The PDK used here is IHP SG13G2 with a modified .lib file: the timing, capacitance and power values were changed, while the .lef, .gds and wire RC files are unchanged. All results below are for the modified .lib, and differ from what the original PDK gives.

[config.mk]
export PLATFORM = ihp-sg13g2
export DESIGN_NAME = write_log_fifo
export DESIGN_NICKNAME = d
export VERILOG_FILES = /design/src/rtl/store_checker_pkg.sv /design/src/rtl/store_checker_write_log_fifo.sv
export SDC_FILE = /design/constraint.sdc
export NUM_CORES = 2
export LEC_CHECK = 0
export ABC_CLOCK_PERIOD_IN_PS = 3800
export BUFFER_PORTS_ARGS = -buffer_cell sg13g2_buf_2
export CORE_UTILIZATION = 61
export CTS_BUF_LIST = sg13g2_buf_4 sg13g2_buf_8 sg13g2_buf_16
export DETAILED_ROUTE_END_ITERATION = 10
export LIB_FILES = /design/modified/sg13g2_stdcell_typ_1p20V_25C.lib
export PLACE_DENSITY = 0.79
export SETUP_SLACK_MARGIN = 0.15
export SLEW_MARGIN = 10
export SYNTH_ARGS = -nofsm -noshare
export SYNTH_HDL_FRONTEND = slang
export SYNTH_SLANG_ARGS = --single-unit
export TNS_END_PERCENT = 100
[constraint.sdc]
create_clock -name clk -period 3.8 [get_ports clk]
set_clock_uncertainty 0.2 [all_clocks]
set_input_delay 1.14 -clock clk [delete_from_list [all_inputs] [get_ports clk]]
set_output_delay 1.14 -clock clk [all_outputs]
set_load 0.05 [all_outputs]
[src/rtl/store_checker_pkg.sv]
`default_nettype none
// +--------------------------------------------------------------------+
// | Module   : store_checker_pkg                                       |
// | Purpose  : Shared types and constants for the store checker.       |
// | Revision : 1.0 - initial release                                    |
// +--------------------------------------------------------------------+
package store_checker_pkg;

   // Checker verdict states.
   typedef enum logic [2:0] {
      S_IDLE    = 3'd0,
      S_RUN     = 3'd1,
      S_PASS    = 3'd2,
      S_FAIL    = 3'd3,
      S_TIMEOUT = 3'd4
   } check_state_t;

   // Native bus width of the MIPS computer.
   localparam int unsigned c_bus_w = 32;

   // One logged store.
   // The field order matches the flat {addr, data, pc} packing used by the log FIFO.
   typedef struct packed {
      logic [c_bus_w-1:0] addr;
      logic [c_bus_w-1:0] data;
      logic [c_bus_w-1:0] pc;
   } store_rec_t;

   // Occupancy counter width.
   // The extra bit lets the counter hold DEPTH itself.
   function automatic int unsigned count_width(input int unsigned depth);
      return $clog2(depth) + 1;
   endfunction

   localparam int unsigned c_def_depth = 8;
   localparam int unsigned c_cnt_w     = count_width(c_def_depth);

endpackage
`default_nettype wire

[src/rtl/store_checker_write_log_fifo.sv]
`default_nettype none
// +--------------------------------------------------------------------+
// | Module   : write_log_fifo                                          |
// | Purpose  : Show-ahead store-log FIFO with sticky overflow flag.    |
// | Revision : 1.0 - initial release                                    |
// +--------------------------------------------------------------------+
module write_log_fifo
   import store_checker_pkg::*;
#(
   parameter int unsigned DEPTH = 8,
   parameter int unsigned N     = 32,
   localparam int unsigned c_rec_w = 3 * N,
   localparam int unsigned c_ptr_w = $clog2(DEPTH),
   localparam int unsigned c_cw    = count_width(DEPTH)
) (
   input  logic               clk,
   input  logic               reset,
   input  logic               push,
   input  logic               pop,
   input  logic [c_rec_w-1:0] push_rec,
   output logic [c_rec_w-1:0] head_rec,
   output logic               valid,
   output logic [c_cw-1:0]    count,
   output logic               full,
   output logic               overflow
);

   logic [c_rec_w-1:0] mem_q [DEPTH];
   logic [c_rec_w-1:0] mem_d [DEPTH];
   logic [c_ptr_w-1:0] wr_ptr_q, wr_ptr_d, rd_ptr_q, rd_ptr_d;
   logic [c_cw-1:0]    count_q, count_d;
   logic               overflow_q, overflow_d;
   logic [c_rec_w-1:0] head_q, head_d;
   logic               full_w, empty_w, pop_acc_w, push_acc_w;

   // Next-state logic for the FIFO.
   // Full and empty come from the occupancy count.
   // Popping frees a slot, so a push into a full log is accepted in the same cycle.
   always_comb begin
      full_w     = (count_q == c_cw'(DEPTH));
      empty_w    = (count_q == '0);
      pop_acc_w  = pop && !empty_w;
      push_acc_w = push && (!full_w || pop_acc_w);
      mem_d      = mem_q;
      wr_ptr_d   = wr_ptr_q;
      rd_ptr_d   = rd_ptr_q;
      count_d    = count_q;
      overflow_d = overflow_q;
      head_d     = head_q;
      if (push_acc_w) begin
         mem_d[wr_ptr_q] = push_rec;
         wr_ptr_d        = wr_ptr_q + c_ptr_w'(1);
      end
      if (pop_acc_w) begin
         rd_ptr_d = rd_ptr_q + c_ptr_w'(1);
      end
      if (push_acc_w && !pop_acc_w) begin
         count_d = count_q + c_cw'(1);
      end else if (!push_acc_w && pop_acc_w) begin
         count_d = count_q - c_cw'(1);
      end
      if (push && !push_acc_w) begin
         overflow_d = 1'b1;
      end
      // The head register only updates while the log is non-empty.
      // When the log drains, the head keeps its last value.
      // A push lands at the head only when it leaves exactly one entry.
      if (count_d != '0) begin
         head_d = (push_acc_w && (wr_ptr_q == rd_ptr_d)) ? push_rec : mem_q[rd_ptr_d];
      end
   end

   // FIFO state registers.
   always_ff @(posedge clk) begin
      if (reset) begin
         for (int i = 0; i < int'(DEPTH); i++) begin
            mem_q[i] <= '0;
         end
         wr_ptr_q   <= '0;
         rd_ptr_q   <= '0;
         count_q    <= '0;
         overflow_q <= 1'b0;
         head_q     <= '0;
      end else begin
         mem_q      <= mem_d;
         wr_ptr_q   <= wr_ptr_d;
         rd_ptr_q   <= rd_ptr_d;
         count_q    <= count_d;
         overflow_q <= overflow_d;
         head_q     <= head_d;
      end
   end

   assign head_rec = head_q;
   assign valid    = (count_q != '0);
   assign count    = count_q;
   assign full     = (count_q == c_cw'(DEPTH));
   assign overflow = overflow_q;

endmodule
`default_nettype wire

[ihp-sg13g2_excerpts/config.mk]
# From ihp-sg13g2/config.mk (excerpt)
# A value set with ?= is a default, which the design's own settings replace.
export DONT_USE_CELLS += \
sg13g2_lgcp_1 \
sg13g2_sighold \
sg13g2_slgcp_1 \
sg13g2_dfrbp_2
export IO_PLACER_V ?= Metal2
export IO_PLACER_H ?= Metal3
export CORE_MARGIN ?= 17.5
export PLACE_DENSITY ?= 0.65
export MIN_ROUTING_LAYER    ?= Metal2
export MAX_ROUTING_LAYER    ?= Metal5
[ihp-sg13g2_excerpts/tech.lef]
# From ihp-sg13g2/lef/sg13g2_tech.lef (excerpt)
LAYER Metal2
  TYPE ROUTING ;
  DIRECTION VERTICAL ;
  PITCH 0.48 ;
  WIDTH 0.20 ;
END Metal2
LAYER Metal3
  TYPE ROUTING ;
  DIRECTION HORIZONTAL ;
  PITCH 0.42 ;
  WIDTH 0.20 ;
END Metal3
LAYER Metal4
  TYPE ROUTING ;
  DIRECTION VERTICAL ;
  PITCH 0.48 ;
  WIDTH 0.20 ;
END Metal4
LAYER Metal5
  TYPE ROUTING ;
  DIRECTION HORIZONTAL ;
  PITCH 0.42 ;
  WIDTH 0.20 ;
END Metal5
# From ihp-sg13g2/lef/sg13g2_stdcell.lef (excerpt)
SITE CoreSite
  CLASS CORE ;
  SIZE 0.48 BY 3.78 ;
END CoreSite
[ihp-sg13g2_excerpts/setRC.tcl]
# From ihp-sg13g2/setRC.tcl (excerpt)
# kohm/um and pF/um, for estimates until the routed wires are extracted.
set_layer_rc -layer Metal2 -resistance 2.53519E-03 -capacitance 1.69121E-04
set_layer_rc -layer Metal3 -resistance 1.54329E-03 -capacitance 1.82832E-04
set_layer_rc -layer Metal4 -resistance 6.31424E-04 -capacitance 1.66454E-04
set_layer_rc -layer Metal5 -resistance 6.84051E-04 -capacitance 8.57431E-05
set_wire_rc -signal -resistance 2.07259E-03 -capacitance 1.73072E-04
set_wire_rc -clock -resistance 2.48603E-03 -capacitance 1.44812E-04
[ihp-sg13g2_excerpts/modified/cells.lib]
/* Modified .lib (not the original IHP SG13G2 values) */
/* An excerpt, not the whole library; the values are the modified ones that the flow read. Cells:
   for some kinds of gate, the type with the most instances after synthesis. Some cells of the worst
   setup path after synthesis are included. Some of that path's arcs have their delay table, with
   only the index points near the path's slews and loads. Where several tables fit an arc's edges,
   the slowest sets its delay; tables that set no delay on this path are left out. Further tables
   are examples, with their first few index points only. Other cells, attributes and tables are
   omitted. */
/* /design/modified/sg13g2_stdcell_typ_1p20V_25C.lib (modified) */
library (sg13g2_stdcell_typ_1p20V_25C) {
  delay_model : table_lookup;
  capacitive_load_unit (1,pf);
  leakage_power_unit : "1pW";
  time_unit : "1ns";
  voltage_unit : "1V";
  nom_voltage : 1.2;
  power_lut_template (POWER_7x7ds1) {
    variable_1 : input_transition_time;
    variable_2 : total_output_net_capacitance;
  }
  lu_table_template (TIMING_DELAY_7x7ds1) {
    variable_1 : input_net_transition;
    variable_2 : total_output_net_capacitance;
  }
  power_lut_template (passive_POWER_7x1ds1) {
    variable_1 : input_transition_time;
  }
  cell (sg13g2_a21oi_1) {
    area : 9.072;
    cell_leakage_power : 128.214;
    pin (Y) {
      direction : "output";
      function : "!((A1*A2)+B1)";
      internal_power () {
        related_pin : "B1";
        rise_power (POWER_7x7ds1) {
          index_1 ("0.0186, 0.0966");
          index_2 ("0.001, 0.0234, 0.039");
          values ( \
            "0.00268983, 0.00322651, 0.003177", \
            "0.00261853, 0.00292801, 0.00298562" \
          );
        }
      }
    }
    pin (A1) {
      direction : "input";
      capacitance : 0.0030742;
      rise_capacitance : 0.00304564;
      fall_capacitance : 0.00310276;
    }
    pin (A2) {
      direction : "input";
      capacitance : 0.00311048;
      rise_capacitance : 0.00315774;
      fall_capacitance : 0.00306322;
    }
    pin (B1) {
      direction : "input";
      capacitance : 0.00293586;
      rise_capacitance : 0.00300778;
      fall_capacitance : 0.00286395;
    }
  }
  cell (sg13g2_a221oi_1) {
    area : 14.5152;
    pin (Y) {
      direction : "output";
      function : "!((A1*A2)+(B1*B2)+C1)";
      timing () {
        related_pin : "B1";
        timing_sense : negative_unate;
        timing_type : combinational;
        when : "(A1 * !A2 * B2 * !C1)";
        cell_rise (TIMING_DELAY_7x7ds1) {
          index_1 ("0.0186, 0.0966, 0.174");
          index_2 ("0.001, 0.0234, 0.039");
          values ( \
            "0.142199, 0.441386, 0.646343", \
            "0.181936, 0.485666, 0.691512", \
            "0.210963, 0.524356, 0.73072" \
          );
        }
      }
    }
    pin (A1) {
      direction : "input";
      capacitance : 0.00302588;
      rise_capacitance : 0.00300008;
      fall_capacitance : 0.00305169;
    }
    pin (A2) {
      direction : "input";
      capacitance : 0.00306252;
      rise_capacitance : 0.00311178;
      fall_capacitance : 0.00301327;
    }
    pin (B1) {
      direction : "input";
      capacitance : 0.00298302;
      rise_capacitance : 0.00297453;
      fall_capacitance : 0.00299151;
    }
    pin (B2) {
      direction : "input";
      capacitance : 0.003081;
      rise_capacitance : 0.00314695;
      fall_capacitance : 0.00301506;
    }
    pin (C1) {
      direction : "input";
      capacitance : 0.00291302;
      rise_capacitance : 0.00299204;
      fall_capacitance : 0.002834;
    }
  }
  cell (sg13g2_and2_1) {
    area : 9.072;
    cell_leakage_power : 202.287;
    pin (X) {
      direction : "output";
      function : "(A*B)";
      timing () {
        related_pin : "A";
        timing_sense : positive_unate;
        timing_type : combinational;
        cell_rise (TIMING_DELAY_7x7ds1) {
          index_1 ("0.0186, 0.0966, 0.174");
          index_2 ("0.001, 0.0234, 0.039");
          values ( \
            "0.113369, 0.23099, 0.305722", \
            "0.168413, 0.287699, 0.362301", \
            "0.204535, 0.325233, 0.400222" \
          );
        }
      }
    }
    pin (A) {
      direction : "input";
      capacitance : 0.00282224;
      rise_capacitance : 0.00282425;
      fall_capacitance : 0.00282022;
    }
    pin (B) {
      direction : "input";
      capacitance : 0.00281509;
      rise_capacitance : 0.00287434;
      fall_capacitance : 0.00275584;
    }
  }
  cell (sg13g2_buf_1) {
    area : 7.2576;
    cell_leakage_power : 147.825;
    pin (X) {
      direction : "output";
      function : "A";
    }
    pin (A) {
      direction : "input";
      capacitance : 0.00185598;
      rise_capacitance : 0.00188004;
      fall_capacitance : 0.00183192;
    }
  }
  cell (sg13g2_buf_4) {
    area : 14.5152;
    pin (X) {
      direction : "output";
      function : "A";
      timing () {
        related_pin : "A";
        timing_sense : positive_unate;
        timing_type : combinational;
        cell_rise (TIMING_DELAY_7x7ds1) {
          index_1 ("0.0186, 0.0966");
          index_2 ("0.001, 0.0936, 0.156");
          values ( \
            "0.101334, 0.209455, 0.272406", \
            "0.160964, 0.270776, 0.3334" \
          );
        }
      }
    }
    pin (A) {
      direction : "input";
      capacitance : 0.00303576;
      rise_capacitance : 0.00316454;
      fall_capacitance : 0.00290699;
    }
  }
  cell (sg13g2_buf_8) {
    area : 23.5872;
    pin (X) {
      direction : "output";
      function : "A";
      timing () {
        related_pin : "A";
        timing_sense : positive_unate;
        timing_type : combinational;
        cell_rise (TIMING_DELAY_7x7ds1) {
          index_1 ("0.0186, 0.0966, 0.174, 0.3294");
          index_2 ("0.001, 0.1872");
          values ( \
            "0.0798947, 0.184057", \
            "0.13396, 0.239804", \
            "0.169135, 0.277786", \
            "0.219997, 0.33503" \
          );
        }
      }
    }
    pin (A) {
      direction : "input";
      capacitance : 0.00702394;
      rise_capacitance : 0.00714126;
      fall_capacitance : 0.00690663;
    }
  }
  cell (sg13g2_dfrbpq_1) {
    area : 48.9888;
    cell_leakage_power : 847.457;
    pin (Q) {
      direction : "output";
      function : "IQ";
      timing () {
        related_pin : "CLK";
        timing_sense : non_unate;
        timing_type : rising_edge;
        cell_rise (TIMING_DELAY_7x7ds1) {
          index_1 ("0.0186, 0.0966, 0.174");
          index_2 ("0.001, 0.0234, 0.039");
          values ( \
            "0.193827, 0.274729, 0.328441", \
            "0.240415, 0.32203, 0.375886", \
            "0.272244, 0.35371, 0.407552" \
          );
        }
      }
    }
    pin (CLK) {
      direction : "input";
      capacitance : 0.00282507;
      rise_capacitance : 0.00302874;
      fall_capacitance : 0.00258746;
      internal_power () {
        rise_power (passive_POWER_7x1ds1) {
          index_1 ("0.0186, 0.0966");
          values ( \
            "0.0114887, 0.0110869" \
          );
        }
      }
    }
    pin (D) {
      direction : "input";
      capacitance : 0.00144801;
      rise_capacitance : 0.00143772;
      fall_capacitance : 0.00145831;
    }
    pin (RESET_B) {
      direction : "input";
      capacitance : 0.00518839;
      rise_capacitance : 0.00519852;
      fall_capacitance : 0.00517995;
    }
    ff (IQ,IQN) {
      clear : "RESET_B'";
      clocked_on : "CLK";
      next_state : "D";
    }
  }
  cell (sg13g2_inv_1) {
    area : 5.4432;
    cell_leakage_power : 111.516;
    pin (Y) {
      direction : "output";
      function : "!(A)";
      timing () {
        related_pin : "A";
        timing_sense : negative_unate;
        timing_type : combinational;
        cell_rise (TIMING_DELAY_7x7ds1) {
          index_1 ("0.0186, 0.0966");
          index_2 ("0.001, 0.0234, 0.039");
          values ( \
            "0.0236494, 0.0976314, 0.147358", \
            "0.0458084, 0.146486, 0.198193" \
          );
        }
      }
    }
    pin (A) {
      direction : "input";
      capacitance : 0.0025807;
      rise_capacitance : 0.00262728;
      fall_capacitance : 0.00253414;
    }
  }
  cell (sg13g2_mux2_1) {
    area : 18.144;
    cell_leakage_power : 440.947;
    pin (X) {
      direction : "output";
      function : "(!S*A0)+(S*A1)";
      timing () {
        related_pin : "A0";
        timing_sense : positive_unate;
        timing_type : combinational;
        cell_rise (TIMING_DELAY_7x7ds1) {
          index_1 ("0.0186, 0.0966");
          index_2 ("0.001, 0.0234");
          values ( \
            "0.123642, 0.234164", \
            "0.179222, 0.290264" \
          );
        }
      }
    }
    pin (A0) {
      direction : "input";
      capacitance : 0.00264152;
      rise_capacitance : 0.00268186;
      fall_capacitance : 0.00260118;
    }
    pin (A1) {
      direction : "input";
      capacitance : 0.00274038;
      rise_capacitance : 0.00278056;
      fall_capacitance : 0.0027002;
    }
    pin (S) {
      direction : "input";
      capacitance : 0.00479779;
      rise_capacitance : 0.00484176;
      fall_capacitance : 0.00475383;
    }
  }
  cell (sg13g2_nand2_1) {
    area : 7.2576;
    cell_leakage_power : 92.62;
    pin (Y) {
      direction : "output";
      function : "!(A*B)";
      internal_power () {
        related_pin : "B";
        rise_power (POWER_7x7ds1) {
          index_1 ("0.0186, 0.0966");
          index_2 ("0.001, 0.0234, 0.039");
          values ( \
            "0.00170715, 0.00183627, 0.00181467", \
            "0.00157364, 0.00171714, 0.00172169" \
          );
        }
      }
    }
    pin (A) {
      direction : "input";
      capacitance : 0.00300137;
      rise_capacitance : 0.00304475;
      fall_capacitance : 0.00295799;
    }
    pin (B) {
      direction : "input";
      capacitance : 0.00309724;
      rise_capacitance : 0.00321987;
      fall_capacitance : 0.00297461;
    }
  }
  cell (sg13g2_nand3_1) {
    area : 9.072;
    pin (Y) {
      direction : "output";
      function : "!(A*B*C)";
      timing () {
        related_pin : "A";
        timing_sense : negative_unate;
        timing_type : combinational;
        cell_fall (TIMING_DELAY_7x7ds1) {
          index_1 ("0.0186, 0.0966");
          index_2 ("0.001, 0.0234");
          values ( \
            "0.0601836, 0.246933", \
            "0.0951062, 0.297401" \
          );
        }
      }
    }
    pin (A) {
      direction : "input";
      capacitance : 0.00299496;
      rise_capacitance : 0.00303237;
      fall_capacitance : 0.00295755;
    }
    pin (B) {
      direction : "input";
      capacitance : 0.00312987;
      rise_capacitance : 0.00323951;
      fall_capacitance : 0.00302023;
    }
    pin (C) {
      direction : "input";
      capacitance : 0.00309834;
      rise_capacitance : 0.00322426;
      fall_capacitance : 0.00297241;
    }
  }
  cell (sg13g2_nor2_1) {
    area : 7.2576;
    cell_leakage_power : 119.41;
    pin (Y) {
      direction : "output";
      function : "!(A+B)";
      timing () {
        related_pin : "A";
        timing_sense : negative_unate;
        timing_type : combinational;
        cell_rise (TIMING_DELAY_7x7ds1) {
          index_1 ("0.0186, 0.0966, 0.174");
          index_2 ("0.001, 0.0234");
          values ( \
            "0.0734088, 0.302605", \
            "0.114819, 0.35707", \
            "0.137319, 0.404593" \
          );
        }
      }
    }
    pin (A) {
      direction : "input";
      capacitance : 0.00264539;
      rise_capacitance : 0.0026206;
      fall_capacitance : 0.00267019;
    }
    pin (B) {
      direction : "input";
      capacitance : 0.00253958;
      rise_capacitance : 0.00260371;
      fall_capacitance : 0.00247545;
    }
  }
  cell (sg13g2_o21ai_1) {
    area : 9.072;
    cell_leakage_power : 120.308;
    pin (Y) {
      direction : "output";
      function : "!((A1+A2)*B1)";
      timing () {
        related_pin : "A1";
        timing_sense : negative_unate;
        timing_type : combinational;
        cell_fall (TIMING_DELAY_7x7ds1) {
          index_1 ("0.0186, 0.0966");
          index_2 ("0.001, 0.0234, 0.039");
          values ( \
            "0.0588552, 0.179558, 0.261742", \
            "0.0929795, 0.224225, 0.307003" \
          );
        }
      }
    }
    pin (A1) {
      direction : "input";
      capacitance : 0.00259609;
      rise_capacitance : 0.00266742;
      fall_capacitance : 0.00252477;
    }
    pin (A2) {
      direction : "input";
      capacitance : 0.00257226;
      rise_capacitance : 0.00271621;
      fall_capacitance : 0.00242832;
    }
    pin (B1) {
      direction : "input";
      capacitance : 0.00247142;
      rise_capacitance : 0.00254071;
      fall_capacitance : 0.00240212;
    }
  }
  cell (sg13g2_or3_1) {
    area : 12.7008;
    cell_leakage_power : 170.692;
    pin (X) {
      direction : "output";
      function : "(A+B+C)";
      timing () {
        related_pin : "C";
        timing_sense : positive_unate;
        timing_type : combinational;
        cell_fall (TIMING_DELAY_7x7ds1) {
          index_1 ("0.0966, 0.174");
          index_2 ("0.001, 0.0234");
          values ( \
            "0.254349, 0.390017", \
            "0.295857, 0.433877" \
          );
        }
      }
    }
    pin (A) {
      direction : "input";
      capacitance : 0.00280177;
      rise_capacitance : 0.00281319;
      fall_capacitance : 0.00279035;
    }
    pin (B) {
      direction : "input";
      capacitance : 0.00272984;
      rise_capacitance : 0.00276953;
      fall_capacitance : 0.00269015;
    }
    pin (C) {
      direction : "input";
      capacitance : 0.00259533;
      rise_capacitance : 0.00269934;
      fall_capacitance : 0.00249132;
    }
  }
  cell (sg13g2_tiehi) {
    area : 7.2576;
    cell_leakage_power : 95.8091;
    pin (L_HI) {
      direction : "output";
      function : "1";
    }
  }
  cell (sg13g2_xnor2_1) {
    area : 14.5152;
    cell_leakage_power : 266.831;
    pin (Y) {
      direction : "output";
      function : "!(A^B)";
      timing () {
        related_pin : "A";
        timing_sense : non_unate;
        timing_type : combinational;
        cell_rise (TIMING_DELAY_7x7ds1) {
          index_1 ("0.0186, 0.0966");
          index_2 ("0.001, 0.0234");
          values ( \
            "0.0968251, 0.331819", \
            "0.145849, 0.389078" \
          );
        }
      }
    }
    pin (A) {
      direction : "input";
      capacitance : 0.0059591;
      rise_capacitance : 0.00599428;
      fall_capacitance : 0.00592392;
    }
    pin (B) {
      direction : "input";
      capacitance : 0.00539361;
      rise_capacitance : 0.00541619;
      fall_capacitance : 0.00537103;
    }
  }
}
The following results are with the modified .lib, not the original.
The excerpt's cells in the synthesized netlist.
Instances and area: nand2_1 (number 1544, total area 11205.7 um^2); dfrbpq_1 (number 875, total area 42865.2 um^2); a21oi_1 (number 780, total area 7076.2 um^2); buf_1 (number 295, total area 2141.0 um^2); and2_1 (number 290, total area 2630.9 um^2); mux2_1 (number 285, total area 5171.0 um^2); a221oi_1 (number 193, total area 2801.4 um^2); o21ai_1 (number 107, total area 970.7 um^2); buf_4 (number 56, total area 812.9 um^2); buf_8 (number 44, total area 1037.8 um^2); nor2_1 (number 18, total area 130.6 um^2); inv_1 (number 10, total area 54.4 um^2); nand3_1 (number 6, total area 54.4 um^2); xnor2_1 (number 4, total area 58.1 um^2); or3_1 (number 2, total area 25.4 um^2); tiehi (number 1, total area 7.3 um^2); types not in the excerpt (20) (number 293, total area 3187.7 um^2); all cells (number 4803, total area 80230.8 um^2).

Slew, load and delay along the worst setup path after synthesis. OpenSTA, ideal clock, no wires.

Path type: in2reg. Arrival at the input port: 1.1400 ns.

Arc by arc: buf_4 (timing arc A to X, edges rise to rise, slew at the input 0.0000 ns, load 0.0240 pF, arc delay 0.1139 ns, output arrival 1.2539 ns); nand3_1 (timing arc A to Y, edges rise to fall, slew at the input 0.0577 ns, load 0.0049 pF, arc delay 0.1117 ns, output arrival 1.3657 ns); or3_1 (timing arc C to X, edges fall to fall, slew at the input 0.0974 ns, load 0.0069 pF, arc delay 0.2906 ns, output arrival 1.6562 ns); buf_8 (timing arc A to X, edges fall to fall, slew at the input 0.0836 ns, load 0.0118 pF, arc delay 0.1399 ns, output arrival 1.7962 ns); a21o_1 (timing arc A2 to X, edges fall to fall, slew at the input 0.0320 ns, load 0.0030 pF, arc delay 0.1664 ns, output arrival 1.9625 ns); a221oi_1 (timing arc B1 to Y, edges fall to rise, slew at the input 0.0418 ns, load 0.0071 pF, arc delay 0.2364 ns, output arrival 2.1989 ns); buf_8 (timing arc A to X, edges rise to rise, slew at the input 0.2381 ns, load 0.0204 pF, arc delay 0.2017 ns, output arrival 2.4006 ns); nand2b_1 (timing arc A_N to Y, edges rise to rise, slew at the input 0.0488 ns, load 0.0071 pF, arc delay 0.1137 ns, output arrival 2.5143 ns); buf_8 (timing arc A to X, edges rise to rise, slew at the input 0.0658 ns, load 0.0380 pF, arc delay 0.1335 ns, output arrival 2.6479 ns); buf_16 (timing arc A to X, edges rise to rise, slew at the input 0.0489 ns, load 0.0729 pF, arc delay 0.1214 ns, output arrival 2.7693 ns); buf_16 (timing arc A to X, edges rise to rise, slew at the input 0.0474 ns, load 0.0267 pF, arc delay 0.1072 ns, output arrival 2.8766 ns); o21ai_1 (timing arc A1 to Y, edges rise to fall, slew at the input 0.0314 ns, load 0.0015 pF, arc delay 0.0670 ns, output arrival 2.9436 ns).

Arrival time: 2.9436 ns. Required time: 3.4419 ns. Setup slack: 0.4983 ns.

The following results are with the modified .lib, not the original.
==> flow_metrics.tcl <==
set metrics [dict create \
    worst_path_most_repeated_cell "buf_1" \
    dp_hpwl_um 138000 \
    violations "fanout limit" \
    firstDrtPassIters 7 \
    cts_buffers 127 \
    maxSlewViolCount 0 \
    place_congestion 0.491 \
    grt_max_degree 17 \
    placed_area_sq_mm 0.0891 \
    final_area_sq_mm 0.0951 \
    track_usage_pct 14.3 \
    synth.avg_cell_area_sq_um 16.7 \
    p_leak_nw 4240 \
    routed_wl_um 177000 \
    min_period_ns 3.54 \
    n_antenna_cell 0 \
    portBuffers 202 \
    max_freq_mhz 283 \
    synth.cell_area_sq_mm 0.0802 \
    final_common_cell "nand2_1" \
    hold_class "flip-flop to flip-flop" \
    pin_count 203 \
    drv_fanout 1 \
    slew_headroom_pct 70.3 \
    rsz0062_at_grt "no" \
    area_growth_pct 18.5 \
    hold_viol 0 \
    final-setup-viol-count 0 \
    design.die.area_sq_mm 0.158 \
    syn_inst 4803 \
    post_route_cells_drive_above_1_share_pct 7.61 \
    grt_remaining_overflow 0 \
    cts_tree "built" \
    clk_pin_slew_worst_paths_ns 0.04 \
    tightestPinTransition_ns 0.744 \
    start_util_pct 61.7 \
    yosysWarningCount 1 \
    ctsHtreeMaxLevel 4 \
    yosys-top-cells-area "dfrbpq_1 (53%), nand2_1 (14%), a21oi_1 (8.8%)" \
    crit_type "input pin to flip-flop" \
    ir_worst_vdd_uv 4530 \
    avgRoutedWirePerCell_um 28.1 \
    cts_buffer_depth 3 \
    root_buffer "buf_16" \
    drcViolationCount 0 \
    cts.sinks 875 \
    critPathCaptureType "flip-flop" \
    post-route-period-util_pct 93.1 \
    ys_ff_latch 875 \
    die_h_um 398 \
    p_per_area_mw_per_mm2 228 \
    first_global_vias 37878 \
    yosysTopAreaCell "dfrbpq_1" \
    final_cell_mix "nand2_1 (1,544), dfrbpq_1 (875), tiehi (875)" \
    synth_top_area_share_pct 53.4 \
    num_rows 95 \
    finalNetCount 6395 \
    nWellTaps 0 \
    max_stage_delay_ns 0.33 \
    maxCapViolations 0 \
    crit_chain "buf_2 -> buf_1 -> nand2b_1 -> nor2_1 -> o21ai_1 -> a221oi_1 -> buf_1 -> buf_2 -> buf_1 -> a22oi_1 -> o21ai_1" \
    cp_slowest_cell "buf_1" \
    finalPower_mw 21.7 \
    worstPathRequired_ns 3.92 \
    status "complete, but fails checks" \
    cp.arrival_ns 3.66 \
    synth_cell_types 36 \
    core_area_sq_mm 0.130 \
    dieWidth_um 398 \
    via_per_inst 6.03 \
    dr.first_iter.drc_count 2703 \
    cp-start-kind "input pin" \
    cp_max_fo 8 \
    ant_nets 0 \
    ys_seq_area_share_pct 53.4 \
    num_vias 37951 \
    grt_pass1_wl_um 272000 \
    antenna_found_initial 0 \
    clk_latency_ns 0.51 \
]
[critical path: cells and delay by family]
| family | cells | cell delay, ns |
|---|---|---|
| AOI/OAI and AO/OA | 4 | 0.66 |
| buffers and inverters | 5 | 1.47 |
| and+or+nand+nor | 2 | 0.37 |
[path summary, 6_finish.rpt]
check             slack (ns)  startpoint  depth (start not counted)      endpoint
setup / recovery        0.26         pop                         11  head_rec[60]
hold reg to reg         0.20  mem_q[570]                          2    mem_q[570]
hold / removal          0.20  mem_q[570]                          2    mem_q[570]
setup reg to reg        0.45    count[1]                         10     mem_q[45]
[cell families (layout without fill, tap and decap cells)]
family / count (synthesis) / in the layout / share of synthesized area (%)
muxes: 285 / 285 / 6.45
DFF: 875 / 875 / 53.4
xor gates and xnor gates: 7 / 7 / 0.127
other: 1 / 875 / 0.00905
AOI/OAI and AO/OA: 1185 / 1185 / 15.0
and+or+nand+nor: 1908 / 1908 / 18.2
buffers and inverters: 542 / 1161 / 6.87
[sequential cells by signal, summed over array words and instances (netlist names)]
name,cells
count,4
head_rec,96
mem_q,768
overflow,1
rd_ptr_q,3
wr_ptr_q,3
[through the flow]
step	setup WS [ns]	hold WS, ns	utilization [%]	cells	setup TNS, ns
after CTS	0.301	0.207	73.0	6294	0
after floorplan	0.498	0.176	-	5677	0
after detailed placement	-0.202	0.194	68.5	6164	-15.39
final	0.263	0.202	73.0	6296	0
after global routing	0.155	0.221	73.0	6296	0
after global placement	-0.115	0.184	68.5	6164	-4.83
[layer usage]
metal	vias up	GRT usage (%)	routed length [um]
Metal5	-	0.0901	325
Metal4	13	0.421	8880
Metal3	1324	22.0	75900
Metal2	17559	35.8	91700
Metal1	19055	-	-
[cell type report]
type	instances	area (sq um)
sequential	875	42900
fill	5829	35100
multi-input combinational	3385	31900
timing repair buffer	1019	8010
tie	875	6350
clock buffer	130	5900
inverter	12	79.8
[cells in the mapped netlist (all sizes together)]
| library cell | number |
|---|---|
| and3 | 4 |
| nand2 | 1544 |
| nor3 | 10 |
| dfrbpq | 875 |
| inv | 12 |
| or2 | 1 |
| xor2 | 3 |
| nand3b | 3 |
| a22oi | 100 |
| o21ai | 107 |
| nand2b | 8 |
| tiehi | 1 |
| or3 | 2 |
| nand4 | 3 |
| buf | 530 |
| and2 | 290 |
| a21oi | 781 |
| a221oi | 193 |
| mux2 | 285 |
| nor2b | 5 |
| a21o | 4 |
| nor2 | 19 |
| nand3 | 6 |
| nor4 | 13 |
| xnor2 | 4 |
[power by group]
part	switching, mW	internal [mW]
registers	0.104	13.3
logic	1.33	0.634
clock network	2.56	3.71
[repair_timing]
item,in CTS,in global routing
setup buffers,0,2
hold buffers,0,0
gates resized for setup,0,1
setup endpoints to repair,0,13
No activity file was read; power rests on OpenSTA's default activity.
